[config.mk]
export PLATFORM = ihp-sg13g2
export DESIGN_NAME = pipeline_hazard_ctrl
export DESIGN_NICKNAME = d
export VERILOG_FILES = /design/src/rtl/pipeline_hazard_ctrl_pkg.sv /design/src/rtl/hazard_perf_counters.sv /design/src/rtl/pipeline_hazard_ctrl.sv
export SDC_FILE = /design/constraint.sdc
export NUM_CORES = 1
export LEC_CHECK = 0
export BUFFER_PORTS_ARGS = -buffer_cell sg13g2_buf_2
export CELL_PAD_IN_SITES_DETAIL_PLACEMENT = 2
export CELL_PAD_IN_SITES_GLOBAL_PLACEMENT = 2
export CORE_MARGIN = 22
export CORE_UTILIZATION = 36
export DETAILED_ROUTE_END_ITERATION = 7
export PLACE_DENSITY_LB_ADDON = 0.1
export SYNTH_ARGS = -nofsm -noshare
export SYNTH_HDL_FRONTEND = slang
export SYNTH_SLANG_ARGS = --single-unit
[constraint.sdc]
create_clock -name clk -period 2.5 [get_ports clk]
set_clock_uncertainty 0.2 [all_clocks]
set_input_delay 0.125 -clock clk [delete_from_list [all_inputs] [get_ports clk]]
set_output_delay 0.125 -clock clk [all_outputs]
set_load 0.02 [all_outputs]
[src/rtl/pipeline_hazard_ctrl_pkg.sv]
// Shared pipeline types for the hazard controller: FSM states, register address width
// and the bundle of pipeline-register control signals.
package pipeline_hazard_ctrl_pkg;

  localparam int unsigned REG_ADDR_W = 5;
  // Bubble counter width; holds up to LOAD_USE_BUBBLES-1 = 2.
  localparam int unsigned BUB_W      = 2;

  typedef enum logic {
    RUN,
    LU_STALL
  } hazard_state_t;

  // Pipeline-register control outputs, bundled.
  typedef struct packed {
    logic pc_write;
    logic if_id_write;
    logic if_id_flush;
    logic id_ex_write;
    logic id_ex_flush;
    logic ex_mem_write;
    logic mem_wb_write;
    logic pc_sel_branch;
  } pipe_ctrl_t;

  // All writes enabled, nothing flushed.
  function automatic pipe_ctrl_t ctrl_normal();
    pipe_ctrl_t c;
    c               = '0;
    c.pc_write      = 1'b1;
    c.if_id_write   = 1'b1;
    c.id_ex_write   = 1'b1;
    c.ex_mem_write  = 1'b1;
    c.mem_wb_write  = 1'b1;
    return c;
  endfunction

endpackage

[src/rtl/hazard_perf_counters.sv]
// Stall and branch-flush performance counters; free-running, wrap modulo 2^CNT_W.
module hazard_perf_counters #(
  parameter int unsigned CNT_W = 32
) (
  input  logic             clk_i,
  input  logic             rst_i,
  input  logic             stall_inc_i,
  input  logic             flush_inc_i,
  output logic [CNT_W-1:0] stall_count_o,
  output logic [CNT_W-1:0] flush_count_o
);

  logic [CNT_W-1:0] stall_q, stall_d;
  logic [CNT_W-1:0] flush_q, flush_d;

  // Increment on the enables from the controller.
  always_comb begin
    stall_d = stall_q + CNT_W'(stall_inc_i);
    flush_d = flush_q + CNT_W'(flush_inc_i);
  end

  // Counter registers, cleared by the asynchronous reset.
  always_ff @(posedge clk_i or posedge rst_i) begin
    if (rst_i) begin
      stall_q <= '0;
      flush_q <= '0;
    end else begin
      stall_q <= stall_d;
      flush_q <= flush_d;
    end
  end

  assign stall_count_o = stall_q;
  assign flush_count_o = flush_q;

endmodule

[src/rtl/pipeline_hazard_ctrl.sv]
// Central stall/flush controller for the 5-stage pipeline: load-use bubbles, branch
// flushes and whole-pipe freeze while data memory is busy.
module pipeline_hazard_ctrl
  import pipeline_hazard_ctrl_pkg::*;
#(
  parameter int unsigned LOAD_USE_BUBBLES = 1,
  parameter int unsigned CNT_W            = 32
) (
  input  logic                  clk,
  input  logic                  reset,
  input  logic [REG_ADDR_W-1:0] id_rs1,
  input  logic [REG_ADDR_W-1:0] id_rs2,
  input  logic                  id_use_rs1,
  input  logic                  id_use_rs2,
  input  logic                  ex_mem_read,
  input  logic [REG_ADDR_W-1:0] ex_rd,
  input  logic                  do_branch,
  input  logic                  dmem_busy,
  output logic                  pc_write,
  output logic                  if_id_write,
  output logic                  if_id_flush,
  output logic                  id_ex_write,
  output logic                  id_ex_flush,
  output logic                  ex_mem_write,
  output logic                  mem_wb_write,
  output logic                  pc_sel_branch,
  output logic [CNT_W-1:0]      stall_count,
  output logic [CNT_W-1:0]      flush_count
);

  localparam logic [BUB_W-1:0] BubInit = BUB_W'(LOAD_USE_BUBBLES - 1);

  hazard_state_t    state_q, state_d;
  logic [BUB_W-1:0] bub_cnt_q, bub_cnt_d;
  logic             lu_hazard;
  pipe_ctrl_t       ctrl;

  // x0 is hardwired to zero, so a load targeting it never creates a dependency.
  assign lu_hazard = ex_mem_read && (ex_rd != '0) &&
                     ((id_use_rs1 && (ex_rd == id_rs1)) || (id_use_rs2 && (ex_rd == id_rs2)));

  // State register: FSM state and remaining bubble count.
  always_ff @(posedge clk or posedge reset) begin
    if (reset) begin
      state_q   <= RUN;
      bub_cnt_q <= '0;
    end else begin
      state_q   <= state_d;
      bub_cnt_q <= bub_cnt_d;
    end
  end

  // Next state: busy holds everything, a branch aborts any stall, then bubble sequencing.
  always_comb begin
    state_d   = state_q;
    bub_cnt_d = bub_cnt_q;
    if (dmem_busy) begin
      state_d   = state_q;
    end else if (do_branch) begin
      state_d   = RUN;
      bub_cnt_d = '0;
    end else if (state_q == LU_STALL) begin
      bub_cnt_d = bub_cnt_q - 1'b1;
      if (bub_cnt_q == BUB_W'(1)) state_d = RUN;
    end else if (lu_hazard && (LOAD_USE_BUBBLES > 1)) begin
      state_d   = LU_STALL;
      bub_cnt_d = BubInit;
    end
  end

  // Outputs: combinational from state and current inputs, all quiet during reset.
  always_comb begin
    ctrl = ctrl_normal();
    if (reset || dmem_busy) begin
      ctrl = '0;
    end else if (do_branch) begin
      ctrl.pc_sel_branch = 1'b1;
      ctrl.if_id_flush   = 1'b1;
      ctrl.id_ex_flush   = 1'b1;
    end else if ((state_q == LU_STALL) || lu_hazard) begin
      ctrl.pc_write    = 1'b0;
      ctrl.if_id_write = 1'b0;
      ctrl.id_ex_flush = 1'b1;
    end
  end

  assign pc_write      = ctrl.pc_write;
  assign if_id_write   = ctrl.if_id_write;
  assign if_id_flush   = ctrl.if_id_flush;
  assign id_ex_write   = ctrl.id_ex_write;
  assign id_ex_flush   = ctrl.id_ex_flush;
  assign ex_mem_write  = ctrl.ex_mem_write;
  assign mem_wb_write  = ctrl.mem_wb_write;
  assign pc_sel_branch = ctrl.pc_sel_branch;

  hazard_perf_counters #(
    .CNT_W (CNT_W)
  ) u_perf (
    .clk_i         (clk),
    .rst_i         (reset),
    .stall_inc_i   (~reset & ~ctrl.pc_write),
    .flush_inc_i   (ctrl.pc_sel_branch),
    .stall_count_o (stall_count),
    .flush_count_o (flush_count)
  );

endmodule

[ihp-sg13g2_excerpts/config.mk]
# From ihp-sg13g2/config.mk (excerpt)
# A value set with ?= is a default, which the design's own settings replace.
export DONT_USE_CELLS += \
sg13g2_lgcp_1 \
sg13g2_sighold \
sg13g2_slgcp_1 \
sg13g2_dfrbp_2
export IO_PLACER_V ?= Metal2
export IO_PLACER_H ?= Metal3
export CORE_MARGIN ?= 17.5
export PLACE_DENSITY ?= 0.65
export MIN_ROUTING_LAYER    ?= Metal2
export MAX_ROUTING_LAYER    ?= Metal5
[ihp-sg13g2_excerpts/tech.lef]
# From ihp-sg13g2/lef/sg13g2_tech.lef (excerpt)
LAYER Metal1
  TYPE ROUTING ;
  DIRECTION HORIZONTAL ;
  PITCH 0.42 ;
  WIDTH 0.16 ;
END Metal1
LAYER Metal2
  TYPE ROUTING ;
  DIRECTION VERTICAL ;
  PITCH 0.48 ;
  WIDTH 0.20 ;
END Metal2
LAYER Metal3
  TYPE ROUTING ;
  DIRECTION HORIZONTAL ;
  PITCH 0.42 ;
  WIDTH 0.20 ;
END Metal3
LAYER Metal4
  TYPE ROUTING ;
  DIRECTION VERTICAL ;
  PITCH 0.48 ;
  WIDTH 0.20 ;
END Metal4
LAYER Metal5
  TYPE ROUTING ;
  DIRECTION HORIZONTAL ;
  PITCH 0.42 ;
  WIDTH 0.20 ;
END Metal5
# From ihp-sg13g2/lef/sg13g2_stdcell.lef (excerpt)
SITE CoreSite
  CLASS CORE ;
  SIZE 0.48 BY 3.78 ;
END CoreSite
[ihp-sg13g2_excerpts/setRC.tcl]
# From ihp-sg13g2/setRC.tcl (excerpt)
# Resistance in kohm and capacitance in pF, per um of wire. Final timing uses extracted values instead.
set_layer_rc -layer Metal2 -resistance 2.53519E-03 -capacitance 1.69121E-04
set_layer_rc -layer Metal3 -resistance 1.54329E-03 -capacitance 1.82832E-04
set_layer_rc -layer Metal4 -resistance 6.31424E-04 -capacitance 1.66454E-04
set_layer_rc -layer Metal5 -resistance 6.84051E-04 -capacitance 8.57431E-05
set_wire_rc -signal -resistance 2.07259E-03 -capacitance 1.73072E-04
set_wire_rc -clock -resistance 2.48603E-03 -capacitance 1.44812E-04
[ihp-sg13g2_excerpts/cells.lib]
/* An excerpt, not the whole library; the values are those that the flow read. Cells: for some kinds
   of gate, the type with the most total area after synthesis of the first run. Some cells of the
   worst setup path after layout of the first run are included. Some of that path's arcs have their
   delay table, with only the index points near the path's slews and loads. Where several tables fit
   an arc's edges, the slowest sets its delay; tables that set no delay on this path are left out.
   Everything else is left out. */
/* ihp-sg13g2/lib/sg13g2_stdcell_typ_1p20V_25C.lib */
library (sg13g2_stdcell_typ_1p20V_25C) {
  delay_model : table_lookup;
  capacitive_load_unit (1,pf);
  leakage_power_unit : "1pW";
  time_unit : "1ns";
  voltage_unit : "1V";
  nom_temperature : 25;
  nom_voltage : 1.2;
  operating_conditions (sg13g2_stdcell_typ_1p20V_25C) {
    process : 1;
    temperature : 25;
    voltage : 1.2;
  }
  lu_table_template (TIMING_DELAY_7x7ds1) {
    variable_1 : input_net_transition;
    variable_2 : total_output_net_capacitance;
  }
  cell (sg13g2_and4_1) {
    area : 14.5152;
    pin (X) {
      direction : "output";
      function : "(A*B*C*D)";
      max_capacitance : 0.3;
      timing () {
        related_pin : "B";
        timing_sense : positive_unate;
        timing_type : combinational;
        cell_rise (TIMING_DELAY_7x7ds1) {
          index_1 ("0.0966, 0.174, 0.3294");
          index_2 ("0.001, 0.0234");
          values ( \
            "0.157046, 0.240545", \
            "0.18056, 0.26552", \
            "0.217087, 0.304998" \
          );
        }
      }
    }
    pin (A) {
      direction : "input";
      capacitance : 0.00236977;
    }
    pin (B) {
      direction : "input";
      capacitance : 0.00249579;
    }
    pin (C) {
      direction : "input";
      capacitance : 0.00249119;
    }
    pin (D) {
      direction : "input";
      capacitance : 0.00249915;
    }
  }
  cell (sg13g2_buf_2) {
    area : 9.072;
    pin (X) {
      direction : "output";
      function : "A";
      max_capacitance : 0.6;
      timing () {
        related_pin : "A";
        timing_sense : positive_unate;
        timing_type : combinational;
        cell_rise (TIMING_DELAY_7x7ds1) {
          index_1 ("0.0186, 0.0966");
          index_2 ("0.001, 0.0468");
          values ( \
            "0.0560683, 0.126202", \
            "0.0935084, 0.164723" \
          );
        }
      }
    }
    pin (A) {
      direction : "input";
      capacitance : 0.00261926;
    }
  }
  cell (sg13g2_dfrbpq_1) {
    area : 48.9888;
    cell_leakage_power : 510.516;
    pin (Q) {
      direction : "output";
      function : "IQ";
      max_capacitance : 0.3;
    }
    pin (CLK) {
      direction : "input";
      capacitance : 0.00276968;
    }
    pin (D) {
      direction : "input";
      capacitance : 0.00141962;
    }
    pin (RESET_B) {
      direction : "input";
      capacitance : 0.00508666;
    }
    ff (IQ,IQN) {
      clear : "RESET_B'";
      clocked_on : "CLK";
      next_state : "D";
    }
  }
  cell (sg13g2_nand3_1) {
    area : 9.072;
    cell_leakage_power : 87.1848;
    pin (Y) {
      direction : "output";
      function : "!(A*B*C)";
      max_capacitance : 0.3;
    }
    pin (A) {
      direction : "input";
      capacitance : 0.00287977;
    }
    pin (B) {
      direction : "input";
      capacitance : 0.00300949;
    }
    pin (C) {
      direction : "input";
      capacitance : 0.00297917;
    }
  }
  cell (sg13g2_nand4_1) {
    area : 10.8864;
    pin (Y) {
      direction : "output";
      function : "!(A*B*C*D)";
      max_capacitance : 0.3;
      timing () {
        related_pin : "D";
        timing_sense : negative_unate;
        timing_type : combinational;
        cell_fall (TIMING_DELAY_7x7ds1) {
          index_1 ("0.0186, 0.0966, 0.174, 0.3294, 0.6408");
          index_2 ("0.001, 0.0234");
          values ( \
            "0.0829563, 0.26089", \
            "0.108794, 0.289985", \
            "0.1265, 0.313436", \
            "0.15249, 0.354015", \
            "0.187634, 0.422377" \
          );
        }
      }
    }
    pin (A) {
      direction : "input";
      capacitance : 0.00287103;
    }
    pin (B) {
      direction : "input";
      capacitance : 0.00301034;
    }
    pin (C) {
      direction : "input";
      capacitance : 0.00302907;
    }
    pin (D) {
      direction : "input";
      capacitance : 0.00299934;
    }
  }
  cell (sg13g2_nor4_2) {
    area : 21.7728;
    pin (Y) {
      direction : "output";
      function : "!(A+B+C+D)";
      max_capacitance : 0.6;
      timing () {
        related_pin : "A";
        timing_sense : negative_unate;
        timing_type : combinational;
        cell_rise (TIMING_DELAY_7x7ds1) {
          index_1 ("0.0966, 0.174, 0.3294");
          index_2 ("0.001, 0.0468");
          values ( \
            "0.13666, 0.41212", \
            "0.153314, 0.431654", \
            "0.175937, 0.465974" \
          );
        }
      }
      timing () {
        related_pin : "C";
        timing_sense : negative_unate;
        timing_type : combinational;
        cell_rise (TIMING_DELAY_7x7ds1) {
          index_1 ("0.174, 0.3294, 0.6408");
          index_2 ("0.001, 0.0468, 0.078");
          values ( \
            "0.13108, 0.416917, 0.602156", \
            "0.153907, 0.466131, 0.653109", \
            "0.184139, 0.555214, 0.753106" \
          );
        }
      }
    }
    pin (A) {
      direction : "input";
      capacitance : 0.00575888;
    }
    pin (B) {
      direction : "input";
      capacitance : 0.00571716;
    }
    pin (C) {
      direction : "input";
      capacitance : 0.00567206;
    }
    pin (D) {
      direction : "input";
      capacitance : 0.00553397;
    }
  }
  cell (sg13g2_xnor2_1) {
    area : 14.5152;
    cell_leakage_power : 194.767;
    pin (Y) {
      direction : "output";
      function : "!(A^B)";
      max_capacitance : 0.3;
    }
    pin (A) {
      direction : "input";
      capacitance : 0.00562179;
    }
    pin (B) {
      direction : "input";
      capacitance : 0.00508831;
    }
  }
  cell (sg13g2_xor2_1) {
    area : 14.5152;
    pin (X) {
      direction : "output";
      function : "(A^B)";
      max_capacitance : 0.3;
      timing () {
        related_pin : "B";
        timing_sense : positive_unate;
        timing_type : combinational;
        when : "!A";
        cell_rise (TIMING_DELAY_7x7ds1) {
          index_1 ("0.0966, 0.174");
          index_2 ("0.001, 0.0234");
          values ( \
            "0.106176, 0.236836", \
            "0.127468, 0.258204" \
          );
        }
      }
    }
    pin (A) {
      direction : "input";
      capacitance : 0.00574527;
    }
    pin (B) {
      direction : "input";
      capacitance : 0.00513561;
    }
  }
}
=== Word-level counts from Yosys, hierarchy flattened ===
Index checks and enable logic that the tools add are counted.

* Register bits after elaboration: 67
* Latch bits: 0
* RAM bits: 0
* ROM bits: 0
* Output and inout bits: 72
* Word-level logic and storage cells: 39
* Memories kept: 0

* $add $sub $neg: 3
* Multipliers: 0
* Divide/modulo/power cells: 0
* Order comparisons: 0
* Equality and inequality tests: 3
* Shifts and indexed selects: 0
* Multiplexer cells: 15
* Bitwise operators: 4
* Reductions and logical operators: 10

{| class="wikitable"
|+ Operator list
! operator !! count
|-
| $add 32x1->32 || 2
|-
| $eq 5x5->1 || 2
|-
| $mux 2 || 5
|-
| $mux 1 || 9
|-
| $reduce_bool 5->1 || 1
|-
| $logic_and 1x1->1 || 4
|-
| $logic_or 1x1->1 || 3
|-
| $mux 3 || 1
|-
| $not 1->1 || 3
|-
| $eq 2x1->1 const B || 1
|-
| $reduce_and 2->1 || 1
|-
| $reduce_bool 2->1 || 1
|-
| $sub 2x1->2 const B || 1
|-
| $and 1x1->1 || 1
|}

=== Depth between registers and ports, before layout ===
Gate-level depths: netlist of the first run.

* Word-level depth: 11
* Depth in mapped cells: 8
* Gate-level depth less buffers: 6

=== Hierarchy ===
Synthesis of the first run repeated with hierarchy kept, for this count alone.

* Cells, all modules: 288
* Area, all modules: 5802.4 µm²

{| class="wikitable"
|+ Modules (own cells, without submodules)
! module !! instances !! cells an instance !! area an instance (µm²) !! seq. area each (µm²)
|-
| hazard_perf_counters || 1 || 240 || 5183.7 || 3135.3
|-
| pipeline_hazard_ctrl || 1 || 48 || 618.7 || 147.0
|}

=== Worst setup path before layout of the first run ===
OpenSTA, ideal clock, no wires.

* Path kind: in2reg
* Start point: in reset
* End point: reg u_perf.stall_q[2] (netlist: u_perf.stall_count_o[2])
* Arrival: 1755 ps
* Data required time: 2175 ps
* Path slack: 421 ps
* Cell stages on the path: 5
* Path buffers: 0
* Path through: inv_1 -> nand3b_1 -> o21ai_1 -> nand3_1 -> xnor2_1

* Cells in the longest elaborated chain, start to end: 5
* Elaborated cells between the ends (all ways): 6

{| class="wikitable"
|+ Ends and longest elaborated chain
! what !! line !! text
|-
| from (decl) || pipeline_hazard_ctrl.sv:10 || <nowiki>input logic reset,</nowiki>
|-
| $logic_or 1x1->1 || pipeline_hazard_ctrl.sv:74 || <nowiki>if (reset || dmem_busy) begin</nowiki>
|-
| $mux 3 || pipeline_hazard_ctrl.sv:74 ||
|-
| $not 1->1 || pipeline_hazard_ctrl.sv:101 || <nowiki>.stall_inc_i (~reset & ~ctrl.pc_write),</nowiki>
|-
| $and 1x1->1 * || pipeline_hazard_ctrl.sv:101 ||
|-
| $add 32x1->32 * || hazard_perf_counters.sv:18 || <nowiki>stall_d = stall_q + CNT_W'(stall_inc_i);</nowiki>
|-
| named net u_perf.stall_d[2] || hazard_perf_counters.sv:13 || <nowiki>logic [CNT_W-1:0] stall_q, stall_d;</nowiki>
|-
| to (signal assigned) || hazard_perf_counters.sv:28 || <nowiki>stall_q <= stall_d;</nowiki>
|-
| to (decl) || hazard_perf_counters.sv:13 ||
|}

The timed path passes the listed nets; every way through them passes the cells marked *.
A chain may end at the register's enable or synchronous reset.

=== Worst setup path after layout of the first run ===
* Start point: in do_branch
* End point: reg u_perf.flush_q[31] (netlist: u_perf.flush_count_o[31])

* Cells in the longest elaborated chain, start to end: 3

{| class="wikitable"
|+ Ends and longest elaborated chain
! what !! line !! text
|-
| from (decl) || pipeline_hazard_ctrl.sv:17 || <nowiki>input logic do_branch,</nowiki>
|-
| $mux 1 || pipeline_hazard_ctrl.sv:76 || <nowiki>end else if (do_branch) begin</nowiki>
|-
| $mux 1 || pipeline_hazard_ctrl.sv:74 ||
|-
| $add 32x1->32 || hazard_perf_counters.sv:19 || <nowiki>flush_d = flush_q + CNT_W'(flush_inc_i);</nowiki>
|-
| named net u_perf.flush_d[31] || hazard_perf_counters.sv:14 || <nowiki>logic [CNT_W-1:0] flush_q, flush_d;</nowiki>
|-
| to (signal assigned) || hazard_perf_counters.sv:29 || <nowiki>flush_q <= flush_d;</nowiki>
|-
| to (decl) || hazard_perf_counters.sv:14 ||
|}

The timed path passes the listed nets, and every way through them passes these cells.

=== The excerpt's cells in the synthesized netlist of the first run ===
{| class="wikitable"
|+ Instances and area
! cell type !! count !! total area (µm²)
|-
| dfrbpq_1 || 67 || 3282.2
|-
| xnor2_1 || 51 || 740.3
|-
| xor2_1 || 23 || 333.8
|-
| nand3_1 || 21 || 190.5
|-
| nand4_1 || 13 || 141.5
|-
| and4_1 || 9 || 130.6
|-
| nor4_2 || 2 || 43.5
|-
| buf_2 || 2 || 18.1
|-
| types not in the excerpt (20) || 94 || 825.5
|-
| all cells || 282 || 5706.3
|}

=== Cell delays on the worst setup path of the routed design of the first run ===
Extracted parasitics: loads include the wires, and delays are computed at the effective capacitance, not at the whole load.

* Path kind: in2reg
* Arrival at the input port: 0.1250 ns

{| class="wikitable"
|+ Arcs
! cell type !! arc !! edges !! wire delay to the input (ns) !! slew at the input (ns) !! load capacitance (pF) !! arc delay (ns) !! output arrival (ns)
|-
| dlygate4sd3_1 || A->X || rise->rise || 0.0000 || 0.0001 || 0.0054 || 0.3508 || 0.4759
|-
| buf_2 || A->X || rise->rise || 0.0000 || 0.0430 || 0.0447 || 0.1341 || 0.6100
|-
| and4_1 || B->X || rise->rise || 0.0014 || 0.0998 || 0.0076 || 0.1825 || 0.7939
|-
| nand4_1 || D->Y || rise->fall || 0.0001 || 0.0551 || 0.0125 || 0.1870 || 0.9810
|-
| nor4_2 || A->Y || fall->rise || 0.0002 || 0.1720 || 0.0276 || 0.3146 || 1.2958
|-
| nand4_1 || D->Y || rise->fall || 0.0006 || 0.2949 || 0.0178 || 0.2951 || 1.5914
|-
| nor4_2 || C->Y || fall->rise || 0.0003 || 0.2358 || 0.0093 || 0.1938 || 1.7855
|-
| xor2_1 || B->X || rise->rise || 0.0001 || 0.1569 || 0.0026 || 0.1323 || 1.9179
|}

* Arrival: 1.9179 ns
* Data required time: 2.5064 ns
* Path slack: 0.5884 ns

==> metrics.md, run 1 <==
| Metric | Value |
|---|---|
| Std-Cell Rows | `33` |
| Max FO, Critical Path | `8` |
| PnR Total Power | `2.684 mW` |
| Reg2reg path depth | `6` |
| Initial Utilization | `36.38%` |
| Worst Path Arrival | `1.92 ns` |
| Violations in the final reports | `fanout limit` |
| Fin Hold WS | `0.01758 ns` |
| Clock Sinks | `67` |
| Port bufs | `93` |
| Most frequent cells in the layout | `buf_2, dfrbpq_1, xnor2_1` |
| Hold Fails Final Rpt | `0` |
| Synth top area cells | `dfrbpq_1, xnor2_1, xor2_1, nand3_1, nand2_1` |
| Final worst-path cycle share | `76.46%` |
| HP Start | `ex_mem_read` |
| GRT overflow | `0` |
| Die Ht | `169.9 um` |
| GPL Wtd Cong | `0.5094` |
| Max Freq | `0.5231 GHz` |
| Result of the run | `finished, violations left` |
| Crit path launch | `do_branch` |
| 1st-iter DRT viols | `71` |
| CTS tree | `done` |
| RSZ-0062 raised after global routing | `no` |
| Most common library cell in the layout ignoring fill and taps | `buf_2` |
| Max-fanout violation count | `1` |
| Layout Cell Area excl Fill | `0.007125 sq mm` |
| Final setup viols | `0` |
| Placed instance area | `0.006597 sq mm` |
| DRC violations left | `0` |
| Netlist Area Pre-Place | `between 0.005 and 0.006 sq mm` |
| Ports | `94` |
| Post-cts resize count | `0` |
| All-Layer GR Usage | `5.824%` |
| Final WL | `between 10000 and 15000 um` |
| Setup crit end kind | `register` |
| Worst-Margin Slew | `approximately 0.31 ns` |
| Crit Path Class | `in -> reg` |
| Routed length per instance | `28.35 um` |
| Synth Warn # | `1` |
| Worst min-delay path category | `in -> reg` |
| MaxCap Viol Count | `0` |
| Initial antenna violation count | `0` |
| Antenna cells | `0` |
| Worst EP required | `2.51 ns` |
| Synth top area share | `between 50% and 60%` |
| Core area | `~0.016 sq mm` |
| Final-report max-slew violation count | `0` |
| Worst hold path depth | `5` |
| First-pass GRT wire length | `18690 um` |
| Yosys cell types | `28` |
| Setup TNS | `0 ns` |
| Syn Area/Cell | `20.24 sq um` |
| Largest net degree at the start of global routing | `17` |
| Max_slew headroom | `87.48%` |
| DRT Pass-1 Iters | `4` |
| H-tree depth | `4` |
| Number of global-route vias before repair | `2749` |
| Min setup slack post-route | `0.5884 ns` |
| Reg clk slew, reported paths | `approximately 0.030 ns` |
| Die W | `~170 um` |
| Reg2reg start | `u_perf.flush_count_o[0]` |
| Startpoint type of the worst setup path | `input port` |
| # nets final | `428` |
| Clk buf depth | `2` |
| Syn-to-layout area delta | `24.86%` |
| Tmin final | `1.912 ns` |
| Worst-Skew Late Latency | `0.33 ns` |
| Inst Count DP | `383` |
| Fin cells | `417` |
| Post-layout util | `45.42%` |
| Final antenna-violating net count | `0` |
| Well-tap cell count | `0` |
| Die Area | `0.02887 sq mm` |
| P per Cell Area | `376.7 mW/mm^2` |
| Fill cells | `1019` |
| DR vias/cell | `5.664` |
| Max IR drop VDD | `3.613 mV` |
| Proportion of layout cells with a drive suffix above 1 | `between 20% and 30%` |
| Mapped Cells | `around 280` |
| DP Wirelength | `9333 um` |
| Total number of vias | `2362` |
| CTS Root Cell | `buf_4` |
| Sequential fraction of the synthesis area | `between 50% and 60%` |
| Postcts setup bufs | `0` |
| Static leakage | `563.1 nW` |
| #FFs+latches synth | `67` |
| CTS buffer count | `17` |
| Yosys top cell by area | `dfrbpq_1` |
| Dpl ws | `0.6158 ns` |
| Synth Net Count | `304` |
[power by group]
part / internal, mW / switching, mW
clock: 0.497 / 0.320
combinational: 0.109 / 0.134
sequential: 1.56 / 0.0592
[cell type report]
class | instances | area [sq um] | area share (%)
inverter | 9 | 48.99 | 0.6875
multi-input combinational | 196 | 2292 | 32.16
clock inverter | 13 | 70.76 | 0.9931
sequential | 67 | 3282 | 46.07
clock buffer | 17 | 391.9 | 5.500
timing repair buffer | 115 | 1040 | 14.59
[kinds of logic after synthesis]
| kind of cell | count (synthesis) | share of synthesized area, % |
|---|---|---|
| buffers and inverters | 19 | 2.321 |
| XOR/XNOR | 74 | 18.82 |
| AND/OR/NAND/NOR | 110 | 19.40 |
| flip-flops | 67 | 57.52 |
| AO/OA/AOI/OAI | 12 | 1.939 |
[timing repair]
item | CTS | global route
endpoints found under the setup margin | 0 | 0
endpoints found under the hold margin | 12 | 0
hold buffers | 4 | 0
[worst max-delay path: stages]
cell	delay [ns]
dlygate4sd3_1	0.35
buf_2	0.13
and4_1	0.18
nand4_1	0.19
nor4_2	0.31
nand4_1	0.30
nor4_2	0.19
xor2_1	0.13
[worst paths after layout]
kind                                                 end  slack (ns)
worst max register to register  u_perf.flush_count_o[31]        0.65
max in group asynchronous       u_perf.flush_count_o[22]        0.95
worst max-delay path            u_perf.flush_count_o[31]        0.59
worst min-delay path             u_perf.stall_count_o[0]        0.02
min in group asynchronous        u_perf.stall_count_o[2]        0.34
worst min register to register  u_perf.flush_count_o[31]        0.08
[flip-flops by register name, indices dropped and copies added (netlist names)]
| register | count |
|---|---|
| u_perf.flush_count_o | 32 |
| u_perf.stall_count_o | 32 |
| bub_cnt_q | 2 |
| state_q | 1 |
[per-layer routing]
metal,vias to the layer above,global-route usage (%),routed length [um]
Metal2,1086,15.06,6689
Metal5,-,0,0
Metal3,6,8.961,5048
Metal1,1270,-,-
Metal4,0,0,85
[synthesized netlist by cell type]
cell and instances:
xor2_1 23, nand2b_1 1, o21ai_1 7, nor2_2 1, and4_1 9, nand4_1 13, or4_1 1, buf_1 7
inv_1 9, and3_1 9, or3_1 1, nor2b_1 1, nand3b_1 1, buf_2 2, a21oi_1 4, or4_2 1
buf_4 1, nor2_1 5, nor4_2 2, nor3_1 5, nand3_1 21, xnor2_1 51, dfrbpq_1 67, or2_1 1
nand2_1 21, nor4_1 2, and2_1 15, a22oi_1 1
(Power assumes the default switching activity.)
==> inputs of run 2 (changes only) <==
- ABC_AREA: not set -> 1
- CORE_UTILIZATION: 36 -> 31
- clock period: 2.5 -> 1.7 ns (I/O delays scaled with it)
==> run 2 against run 1 <==
Compared with the run above:
- combinational power rose by 150%
- flip-flop and latch count did not move
- final cell count rose by 41%
- clock power rose by 54%
- utilization rose by 2.9 points
- sequential share of layout area fell by 8.1 points
- worst hold slack improved by 0.065 ns
- clock-buffer cell count did not move
- area after synthesis barely moved
- routed wire length rose by 54%
- critical path type is now reg -> reg
- the run ends with fanout limit, setup timing unresolved
==> metrics.md, run 2 <==
| Metric | Value |
|---|---|
| Most numerous cell in the Yosys netlist | `dfrbpq_1 (unchanged)` |
| Pint | `3.287 mW (was 2.170 mW)` |
| Layout Cell Area excl Fill | `0.008655 sq mm (was 0.007125 sq mm)` |
| GRT overflow | `0 (unchanged)` |
| Sw Ratio | `21.76% (was 19.13%)` |
| Worst-Margin Slew | `0.2541 ns (was 0.3138 ns)` |
| Area taken by multi-input logic gates | `0.002324 sq mm (was 0.002292 sq mm)` |
| Crit-path most repeated cell | `nand2_2` |
| Yosys cell types | `23 (was 28)` |
| Critical-path top delay cell | `dfrbpq_2 (was dlygate4sd3_1)` |
| First-pass GRT wire length | `30650 um (was 18690 um)` |
| Most frequent cells in the layout | `buf_1, buf_2, dfrbpq_1 (was buf_2, dfrbpq_1, xnor2_1)` |
| Worst EP required | `1.71 ns (was 2.51 ns)` |
| Synth top cells by count | `dfrbpq_1, inv_1, xnor2_1 (was dfrbpq_1, xnor2_1, xor2_1)` |
| Tmin final | `2.602 ns` |
| Worst min-delay path category | `reg -> reg (was in -> reg)` |
| Worst R2R End | `u_perf.flush_count_o[29] (was u_perf.flush_count_o[31])` |
| Fin cells | `587 (was 417)` |
| Hold Fails Final Rpt | `0 (unchanged)` |
| GPL Wtd Cong | `0.5150 (was 0.5094)` |
| Synth top area cells | `dfrbpq_1, xnor2_1, xor2_1, nand2_1, inv_1 (was dfrbpq_1, xnor2_1, xor2_1, nand3_1, nand2_1)` |
| #FFs+latches synth | `67 (unchanged)` |
| Worst Path Arrival | `2.61 ns (was 1.92 ns)` |
| Port bufs | `93 (unchanged)` |
| Clk pwr share | `29.9% (was 30.5%)` |
| All-Layer GR Usage | `8.786% (was 5.824%)` |
| P per Cell Area | `485.5 mW/mm^2 (was 376.7 mW/mm^2)` |
| Reg2reg start | `u_perf.flush_count_o[0] (unchanged)` |
| Worst path max stage delay | `0.19 ns (was 0.35 ns)` |
| Synth Warn # | `1 (unchanged)` |
| Static leakage | `620.2 nW (was 563.1 nW)` |
| Yosys top cell by area | `dfrbpq_1 (unchanged)` |
| Sw power | `0.9143 mW (was 0.5135 mW)` |
| Final WL | `18170 um (was 11820 um)` |
| CTS tree | `done (unchanged)` |
| Proportion of layout cells with a drive suffix above 1 | `34.75% (was 27.34%)` |
| Die W | `179.6 um (was 169.9 um)` |
| Fin Hold WS | `0.08213 ns (was 0.01758 ns)` |
| Global routing usage on Metal2 | `24.50% (was 15.06%)` |
| Metal3 Resource Use GR | `11.55% (was 8.961%)` |
| CTS buffer count | `17 (unchanged)` |
| Clock Sinks | `67 (unchanged)` |
| Syn-to-layout area delta | `51.77% (was 24.86%)` |
| Die Ht | `179.6 um (was 169.9 um)` |
| Final setup viols | `45 (was 0)` |
| Min setup slack post-route | `-0.9025 ns (was 0.5884 ns)` |
| FF-to-FF setup slack | `-0.90 ns (was 0.65 ns)` |
| Netlist Area Pre-Place | `0.005703 sq mm (was 0.005706 sq mm)` |
| Critical Path, Cell by Cell | `nor2b_2 > nand2_2 > nor2b_2 > nand2_2 > nor2b_2 > nand2_2 > nor2b_2 > nand2_2 > nor2b_2 > nand2_2 > nor2_2 > nand2_2 > nor2_2 > nand4_1 > nand3b_1 > buf_1 > nor3_2 > nand4_1 > nor3_2 > nand2_1 > xnor2_1 (was dlygate4sd3_1 > buf_2 > and4_1 > nand4_1 > nor4_2 > nand4_1 > nor4_2 > xor2_1)` |
| Ports | `94 (unchanged)` |
| GR Util Metal4 | `0.7571% (was 0%)` |
| Setup TNS | `-18.20 ns (was 0 ns)` |
| Max IR drop VDD | `3.800 mV (was 3.613 mV)` |
| Crit Path Class | `reg -> reg (was in -> reg)` |
| # nets final | `598 (was 428)` |
| Core area | `0.01791 sq mm (was 0.01569 sq mm)` |
| Sequential fraction of the synthesis area | `57.56% (was 57.52%)` |
| Largest net degree at the start of global routing | `17 (unchanged)` |
| Hold endpoint | `u_perf.stall_count_o[30] (was u_perf.stall_count_o[0])` |
| H-tree depth | `4 (unchanged)` |
| Most common library cell in the layout ignoring fill and taps | `buf_1 (was buf_2)` |
| Reg clk slew, reported paths | `0.04 ns (was 0.03 ns)` |
| Result of the run | `finished, violations left (unchanged)` |
| 1st-iter DRT viols | `103 (was 71)` |
| Std-Cell Rows | `35 (was 33)` |
| Fill cells | `1184 (was 1019)` |
| Placed instance area | `0.007225 sq mm (was 0.006597 sq mm)` |
| Synth top area share | `57.56% (was 57.52%)` |
| Total number of vias | `3084 (was 2362)` |
| Initial Utilization | `31.84% (was 36.38%)` |
| Mapped Cells | `313 (was 282)` |
| RSZ-0062 raised after global routing | `yes (was no)` |
| Synth Flop Type | `dfrbpq_1 (unchanged)` |
| Worst-Skew Late Latency | `0.34 ns (was 0.33 ns)` |
| Max_slew headroom | `89.87% (was 87.48%)` |
| DRT Pass-1 Iters | `4 (unchanged)` |
| Die Area | `0.03227 sq mm (was 0.02887 sq mm)` |
| Final worst-path cycle share | `153.1%` |
| Max-fanout violation count | `1 (unchanged)` |
| Final-report max-slew violation count | `0 (unchanged)` |
| Final antenna-violating net count | `0 (unchanged)` |
| DRC violations left | `0 (unchanged)` |
| Reg2reg path depth | `21 (was 6)` |
| PnR Total Power | `4.202 mW (was 2.684 mW)` |
| Inst Count DP | `489 (was 383)` |
| Flop pwr share | `55.8% (was 60.5%)` |
| Syn Area/Cell | `18.22 sq um (was 20.24 sq um)` |
| Antenna cells | `0 (unchanged)` |
| Max FO, Critical Path | `2 (was 8)` |
| Worst hold path depth | `1 (was 5)` |
| Well-tap cell count | `0 (unchanged)` |
| Clk buf depth | `2 (unchanged)` |
| Synth Net Count | `335 (was 304)` |
| Logic gate share of total power | `14.2% (was 9.0%)` |
| Initial antenna violation count | `0 (unchanged)` |
| Setup crit end kind | `register (unchanged)` |
| Max Freq | `0.3842 GHz` |
| Number of global-route vias before repair | `4007 (was 2749)` |
| DP Wirelength | `10480 um (was 9333 um)` |
| MaxCap Viol Count | `0 (unchanged)` |
| Sequential Area | `0.003284 sq mm (was 0.003282 sq mm)` |
| DR vias/cell | `5.254 (was 5.664)` |
| HP Start | `u_perf.stall_count_o[30] (was ex_mem_read)` |
| Gr busiest metal | `Metal2 (unchanged)` |
| Routed length per instance | `30.95 um (was 28.35 um)` |
| Startpoint type of the worst setup path | `register (was input port)` |
| CTS Root Cell | `buf_4 (unchanged)` |
| Violations in the final reports | `fanout limit, setup timing (was fanout limit)` |
[run 2: final cells by class]
cell class / instances / share of cell area, %
clock buffer: 17 / 4.528
clock inverter: 13 / 0.8176
inverter: 42 / 2.998
multi-input combinational: 200 / 26.86
sequential: 67 / 37.95
timing repair buffer: 248 / 26.86
[run 2: power by group through the flow]
stage | logic (mW) | clock network (mW) | registers [mW]
5_1_grt | 0.666 | 1.36 | 2.36
4_1_cts | 0.575 | 1.26 | 2.33
3_3_place_gp | 0.494 | 0 | 2.35
6_report | 0.598 | 1.26 | 2.35
3_5_place_dp | 0.504 | 0 | 2.36
2_1_floorplan | 0.155 | 0 | 2.44
[run 2: repair_timing]
action / 4_1_cts / 5_1_grt
hold endpoints to repair: 6 / 0
hold buffers: 7 / 0
setup buffers: 161 / 37
resized for setup: 15 / 68
setup endpoints to repair: 30 / 54
pin swaps: 9 / 30
[run 2: metal layers]
layer,share of wire [%],wire [um]
Metal2,60,10980
Metal3,38,6990
Metal4,1.1,196
Metal5,0,0
[run 2: worst max path at each step]
stage | start | endpoint | cells past startpoint
final | u_perf.flush_count_o[0] | u_perf.flush_count_o[29] | 21
after global routing | u_perf.flush_count_o[0] | u_perf.flush_count_o[29] | 21
after CTS | u_perf.flush_count_o[0] | u_perf.flush_count_o[25] | 23
after detailed placement | ex_rd[3] | u_perf.stall_count_o[31] | 21
after global placement | ex_rd[3] | u_perf.stall_count_o[31] | 21
after floorplan | ex_rd[4] | u_perf.stall_count_o[31] | 17
[run 2: worst max-delay path, delay by kind of cell (launching register included)]
| kind | cells | cell delay [ns] |
|---|---|---|
| flip-flops | 1 | 0.19 |
| buffers and inverters | 1 | 0.11 |
| AND/OR/NAND/NOR | 19 | 1.85 |
| XOR/XNOR | 1 | 0.11 |
[run 2: cells by family (layout without fill, tap and decap cells)]
kind of cell | count (synthesis) | after routing | synth area share (%)
AO/OA/AOI/OAI | 13 | 13 | 2.068
XOR/XNOR | 59 | 59 | 15.02
buffers and inverters | 46 | 320 | 4.645
flip-flops | 67 | 67 | 57.56
AND/OR/NAND/NOR | 128 | 128 | 20.71
[run 2: metrics by stage]
stage / setup WS, ns / utilization [%]
after floorplan: -0.7440 / -
after global placement: -0.6626 / 40.34
after detailed placement: -0.7080 / 40.34
after CTS: -0.6138 / 50.06
after global routing: -1.147 / 48.33
final: -0.9025 / 48.33
